`config.mk`:
```
export PLATFORM = asap7
export DESIGN_NAME = btn_press_repeat
export DESIGN_NICKNAME = d
export VERILOG_FILES = /design/src/rtl/btn_press_repeat.sv
export SDC_FILE = /design/constraint.sdc
export NUM_CORES = 1
export LEC_CHECK = 0
export CAP_MARGIN = 25
export CORE_MARGIN = 1
export CORE_UTILIZATION = 50
export CORNER = BC
export DETAILED_ROUTE_END_ITERATION = 7
export DONT_BUFFER_PORTS = 1
export PLACE_DENSITY = 0.7
export SLEW_MARGIN = 20
export SYNTH_ARGS = -nofsm -noshare
export SYNTH_HDL_FRONTEND = slang
export SYNTH_SLANG_ARGS = --single-unit
```
`constraint.sdc`:
```
# times in ps, capacitances in fF
create_clock -name clk_i -period 270 [get_ports clk_i]
set_input_delay 67.5 -clock clk_i [delete_from_list [all_inputs] [get_ports clk_i]]
set_output_delay 67.5 -clock clk_i [all_outputs]
set_load 2 [all_outputs]
```
`src/rtl/btn_press_repeat.sv`:
```
// -----------------------------------------------------------------------------
// btn_press_repeat
//
// Conditions one raw board key into clean, single-cycle events for the
// per-button edge/toggle/stepper logic of the signal generator.
//
//   raw key -> 2-FF synchroniser -> polarity normalise (sync_p, 1 = pressed)
//           -> debounce counter   -> btn_level_o
//           -> event FSM          -> press_o / repeat_o / release_o / long_o
//
// Event timeline while a key is held:
//   press_o on the cycle btn_level_o rises,
//   first repeat_o REPEAT_DELAY_CYC clocks after press_o,
//   further repeat_o every REPEAT_RATE_CYC clocks,
//   release_o on the cycle btn_level_o falls. A release always wins over a
//   repeat tick falling due in the same cycle.
//
// Parameters:
//   DEBOUNCE_CYC      consecutive stable synced clocks to accept a change (>=1)
//   REPEAT_DELAY_CYC  clocks from press_o to the first repeat_o          (>=1)
//   REPEAT_RATE_CYC   clocks between subsequent repeat_o pulses          (>=1)
//   ACTIVE_LOW        1: btn_i==0 means pressed, 0: btn_i==1 means pressed
//
// Ports:
//   clk_i        in   system clock
//   rst_n        in   asynchronous active-low reset
//   btn_i        in   raw key, asynchronous to clk_i, may bounce
//   btn_level_o  out  debounced level, 1 = pressed
//   press_o      out  one-cycle pulse on accepted press
//   repeat_o     out  one-cycle pulse per auto-repeat tick
//   release_o    out  one-cycle pulse on accepted release
//   long_o       out  long-press level
//
// Build option:
//   BTN_LONG_PRESS_EN  defined: long_o rises with the first repeat_o and falls
//                      with release_o. Undefined: long_o is tied to 0 and no
//                      extra flop is built.
// -----------------------------------------------------------------------------
module btn_press_repeat #(
    parameter int DEBOUNCE_CYC     = 1_000_000,
    parameter int REPEAT_DELAY_CYC = 25_000_000,
    parameter int REPEAT_RATE_CYC  = 5_000_000,
    parameter bit ACTIVE_LOW       = 1'b1
) (
    input  logic clk_i,
    input  logic rst_n,
    input  logic btn_i,
    output logic btn_level_o,
    output logic press_o,
    output logic repeat_o,
    output logic release_o,
    output logic long_o
);

    // -------------------------------------------------------------------------
    // Derived sizes and terminal counts
    // -------------------------------------------------------------------------
    localparam int DB_W    = $clog2(DEBOUNCE_CYC + 1);
    localparam int TMR_MAX = (REPEAT_DELAY_CYC > REPEAT_RATE_CYC) ?
                             REPEAT_DELAY_CYC : REPEAT_RATE_CYC;
    localparam int TMR_W   = $clog2(TMR_MAX + 1);

    localparam logic [DB_W-1:0]  DB_LAST    = DB_W'(DEBOUNCE_CYC - 1);
    localparam logic [TMR_W-1:0] DELAY_LAST = TMR_W'(REPEAT_DELAY_CYC - 1);
    localparam logic [TMR_W-1:0] RATE_LAST  = TMR_W'(REPEAT_RATE_CYC - 1);

    // Raw pin value meaning "released"; the synchroniser resets to it so a key
    // held through reset is seen as a fresh press afterwards.
    localparam logic RELEASED_RAW = ACTIVE_LOW;

    typedef enum logic [1:0] {
        ST_IDLE      = 2'd0,
        ST_HELD_WAIT = 2'd1,
        ST_REPEAT    = 2'd2
    } state_e;

    // -------------------------------------------------------------------------
    // State
    // -------------------------------------------------------------------------
    logic              sync1_q,   sync1_d;
    logic              sync2_q,   sync2_d;
    logic [DB_W-1:0]   db_cnt_q,  db_cnt_d;
    logic              level_q,   level_d;
    state_e            state_q,   state_d;
    logic [TMR_W-1:0]  timer_q,   timer_d;
    logic              press_q,   press_d;
    logic              repeat_q,  repeat_d;
    logic              release_q, release_d;

    logic              sync_p;
    logic              accept_press;
    logic              accept_release;

    // -------------------------------------------------------------------------
    // Synchroniser and polarity normalisation
    // -------------------------------------------------------------------------
    always_comb begin
        sync1_d = btn_i;
        sync2_d = sync1_q;
    end

    assign sync_p = ACTIVE_LOW ? ~sync2_q : sync2_q;

    // -------------------------------------------------------------------------
    // Debounce: the new level must be seen for DEBOUNCE_CYC consecutive synced
    // cycles; any cycle agreeing with the current level restarts the count.
    // -------------------------------------------------------------------------
    always_comb begin
        // NOTE: every signal written here gets a default first so no path
        // leaves it unassigned, which would otherwise infer a latch.
        db_cnt_d       = '0;
        level_d        = level_q;
        accept_press   = 1'b0;
        accept_release = 1'b0;

        if (sync_p != level_q) begin
            if (db_cnt_q == DB_LAST) begin
                level_d        = sync_p;
                accept_press   = sync_p;
                accept_release = ~sync_p;
            end else begin
                db_cnt_d = db_cnt_q + 1'b1;
            end
        end
    end

    // -------------------------------------------------------------------------
    // Event FSM with one shared timer. The event pulses are computed from the
    // same acceptance strobes that move btn_level_o, so press_o/release_o land
    // in exactly the cycle the level changes.
    // -------------------------------------------------------------------------
    always_comb begin
        state_d   = state_q;
        timer_d   = timer_q;
        press_d   = 1'b0;
        repeat_d  = 1'b0;
        release_d = 1'b0;

        if (accept_release) begin
            // Release outranks a repeat tick due in the same cycle.
            release_d = 1'b1;
            timer_d   = '0;
            state_d   = ST_IDLE;
        end else begin
            unique case (state_q)
                ST_IDLE: begin
                    timer_d = '0;
                    if (accept_press) begin
                        press_d = 1'b1;
                        state_d = ST_HELD_WAIT;
                    end
                end

                ST_HELD_WAIT: begin
                    if (timer_q == DELAY_LAST) begin
                        repeat_d = 1'b1;
                        timer_d  = '0;
                        state_d  = ST_REPEAT;
                    end else begin
                        timer_d = timer_q + 1'b1;
                    end
                end

                ST_REPEAT: begin
                    if (timer_q == RATE_LAST) begin
                        repeat_d = 1'b1;
                        timer_d  = '0;
                    end else begin
                        timer_d = timer_q + 1'b1;
                    end
                end

                default: begin
                    timer_d = '0;
                    state_d = ST_IDLE;
                end
            endcase
        end
    end

    // -------------------------------------------------------------------------
    // Registers
    // -------------------------------------------------------------------------
    // NOTE: the reset is asynchronous (in the sensitivity list) so outputs clear
    // the moment rst_n falls, even mid-operation, without waiting for a clock.
    always_ff @(posedge clk_i or negedge rst_n) begin
        if (!rst_n) begin
            sync1_q   <= RELEASED_RAW;
            sync2_q   <= RELEASED_RAW;
            db_cnt_q  <= '0;
            level_q   <= 1'b0;
            state_q   <= ST_IDLE;
            timer_q   <= '0;
            press_q   <= 1'b0;
            repeat_q  <= 1'b0;
            release_q <= 1'b0;
        end else begin
            // NOTE: non-blocking assignments so every flop samples the values
            // from before this edge, independent of statement order.
            sync1_q   <= sync1_d;
            sync2_q   <= sync2_d;
            db_cnt_q  <= db_cnt_d;
            level_q   <= level_d;
            state_q   <= state_d;
            timer_q   <= timer_d;
            press_q   <= press_d;
            repeat_q  <= repeat_d;
            release_q <= release_d;
        end
    end

    assign btn_level_o = level_q;
    assign press_o     = press_q;
    assign repeat_o    = repeat_q;
    assign release_o   = release_q;

    // -------------------------------------------------------------------------
    // Optional long-press level: high exactly while the FSM sits in REPEAT,
    // i.e. from the first repeat_o cycle up to (not including) release_o.
    // -------------------------------------------------------------------------
`ifdef BTN_LONG_PRESS_EN
    logic long_q, long_d;

    always_comb begin
        long_d = (state_d == ST_REPEAT);
    end

    always_ff @(posedge clk_i or negedge rst_n) begin
        if (!rst_n) begin
            long_q <= 1'b0;
        end else begin
            long_q <= long_d;
        end
    end

    assign long_o = long_q;
`else
    assign long_o = 1'b0;
`endif

endmodule
```
==> summary.txt <==
Run status
  • Status: completed

STA
  • Endpoints failing setup: 0
  • Final Cycle Share: 0.949
  • RSZ-0062 raised after global routing: no
  • Final min period: 256 ps
  • Slew Limit Headroom: 0.655
  • Fin Setup TNS: 0 ps
  • Worst setup margin: 13.7 ps
  • Max Clock Freq: 3900 MHz
  • Worst Tran Pin Value: 110 ps
  • Max-slew violations: 0
  • Final Hold Vio Count: 0
  • Setup Skew: 5.35 ps

Power
  • Pleak: 20.3 nW
  • Peak supply drop: 2.63 mV
  • Cell Pwr Density: 7490 mW/mm2

Yosys
  • Post-synth ARST share: 1.00
  • Synth cell types: 29
  • Post-synthesis sequential area ratio: 0.522
  • Synth Warn #: 1
  • Synth top area share: 0.522
  • Area contributors post-synth: DFFASRHQNx1 52%, AND3x1 7.7%, NAND2x1 5.5%
  • Yosys reg bits: 53
  • Ys flop type: DFFASRHQNx1
  • Cell with the most instances after synthesis: DFFASRHQNx1
  • Mapped Area: 38.5 um2
  • Area leader, netlist: DFFASRHQNx1
  • Post-synth top cells: 53 x DFFASRHQNx1, 34 x AND3x1, 24 x NAND2x1
  • Mapped Cells: 250
  • Post-synthesis area per instance: 0.154 um2

Floorplan
  • Die Y: 10.8 um
  • Core Region: 75.6 um2
  • Die Footprint: 116 um2
  • Row count: 32
  • Die Wd: 10.8 um
  • Initial Utilization: 0.510
  • I/O Pins: 8

Cells and area
  • Final core utilization: 0.586
  • Layout Cells excl Fill: 386
  • Area delta synth->final: 15.0%
  • Final #Nets: 324
  • # fillers: 405
  • Share of cells above drive strength 1: 0.230
  • Diodes inserted: 0

Worst setup path
  • FF-to-FF Start: timer_q[1]$_DFF_PN0_
  • CP Launch Type: flip-flop
  • Crit-path max FO: 6
  • CP startpoint: timer_q[1]$_DFF_PN0_
  • WP data arrival: 288 ps
  • R2R Setup Slk: 14 ps
  • CP Capture Type: flip-flop
  • Required @ worst endpoint: 302 ps
  • Critical path class: reg2reg
  • R2R cell count: 6
  • Endpoint of the worst register-to-register path: timer_q[24]$_DFF_PN0_

Placed design
  • DP HPWL: 441 um
  • RD Place Congestion: 0.545
  • Post-Place Cells: 372
  • Port Buffer Count: 0
  • DP Worst Slack: 13.6 ps

Worst hold path
  • Hold Crit Class: in2reg
  • Hold Crit Start: btn_i
  • Worst hold path endpoint: sync1_q$_DFF_PN1_
  • Hold Path Depth: 0

GRT
  • Largest net degree at the start of global routing: 54
  • Vias in the first global route: 2251
  • First-pass GRT wire length: 1.05 mm
  • Total GRT Usage: 0.0699
  • Grt ovf: 0

Detailed routing
  • Final wirelength: 669 um
  • DRC viols: 0
  • Detail Route Antenna Nets: 0
  • Post-DR wirelength/cell: 1.73 um
  • DRT iter0 DRCs: 104
  • Drt pass-1 iters: 4
  • Vias per cell: 6.54
  • Detailed-route via count: 2523

Clocking
  • Clock Latency Late Sink: 44 ps
  • CTS H-tree depth: 2
  • Bufs on Longest Clock Path: 2
  • Clock-pin slew on the worst setup and hold paths: 35 ps
  • CTS sink cnt: 53
  • CTS tree: done
  • CTS buffer count: 5
  • CTS root buf: BUFx2

Run
  • Max_cap viols: 0
-- worst max-delay path by stage --
stage	to	cells past startpoint
detailed placement	timer_q[16]$_DFF_PN0_	6
finish	timer_q[24]$_DFF_PN0_	6
global placement	timer_q[16]$_DFF_PN0_	6
floorplan	timer_q[24]$_DFF_PN0_	7
CTS	timer_q[16]$_DFF_PN0_	6
global route	timer_q[24]$_DFF_PN0_	6
-- stage by stage --
stage               hold slack (ps)  instance area [um2]  power (mW)
floorplan                      30.8                 40.8       0.186
CTS                           0.202                 43.8       0.327
detailed placement             35.1                 43.1       0.187
finish                         10.8                 44.3       0.332
global route                   8.02                 44.3       0.343
global placement               34.5                 43.1       0.187
-- power by group --
| group | total (mW) | leakage (nW) | internal [mW] | switching [mW] |
|---|---|---|---|---|
| Clock | 0.142 | 0.484 | 0.0471 | 0.0952 |
| Sequential | 0.167 | 5.32 | 0.165 | 0.00212 |
| Combinational | 0.0223 | 14.5 | 0.00540 | 0.0168 |
| Total | 0.332 | 20.3 | 0.218 | 0.114 |
-- worst max-delay path: stages (launching register included) --
cell         delay, ps
DFFASRHQNx1         57
OR5x2               50
OR3x1               26
OR4x2               39
OR4x1               32
XOR2x2              27
AND2x4              13
-- layer usage --
| layer | track usage | vias up | wire, um |
|---|---|---|---|
| M4 | 0.0164 | 10 | 60 |
| M7 | 0 | - | 0 |
| M2 | 0.171 | 1433 | 257 |
| M3 | 0.140 | 133 | 342 |
| M6 | 0 | 0 | 0 |
| M5 | 0.0148 | 0 | 9 |
| M1 | - | 947 | - |
-- state kept, by name (all words and copies together), names as in the netlist --
name / count
release_o: 1
state_q: 2
btn_level_o: 1
db_cnt_q: 20
timer_q: 25
sync2_q: 1
repeat_o: 1
press_o: 1
sync1_q: 1
-- cell type report --
class	instances	area, um2	area share
clock buffer	6	0.539	0.0122
tap	64	1.87	0.0421
multi-input combinational	168	16.9	0.381
sequential	53	20.1	0.454
timing repair buffer	17	1.41	0.0319
inverter	22	0.962	0.0217
tie	54	2.36	0.0533
clock inverter	2	0.160	0.00362
-- kinds of logic (layout without fill, tap and decap cells) --
| group | Yosys count | in the layout | share of synthesized area |
|---|---|---|---|
| AO/OA/AOI/OAI | 18 | 19 | 0.0545 |
| buffers and inverters | 28 | 47 | 0.0405 |
| AND/OR/NAND/NOR | 137 | 137 | 0.331 |
| flip-flops | 53 | 53 | 0.522 |
| other | 2 | 54 | 0.00227 |
| XOR/XNOR | 12 | 12 | 0.0500 |
-- timing repair --
| action | CTS | global route |
|---|---|---|
| endpoints found under the hold margin | 0 | 34 |
| gates resized for setup | 0 | 0 |
| hold buffers | 0 | 5 |
| setup buffers | 0 | 0 |
| endpoints found under the setup margin | 0 | 1 |
-- layout by cell type (no fill, tap or decap), drive strengths merged --
master,count
OR3,21
OR2,12
DFFASRHQN,53
TIEHI,53
XNOR2,3
OA21,5
OA211,1
AOI211,2
NOR2,4
AND2,14
OR5,5
AO21,2
XOR2,9
INV,24
TIELO,1
NAND2,24
OR4,12
BUF,23
AND5,1
OAI21,9
AND3,34
AND4,10
Power figures use the tool's default switching activity.
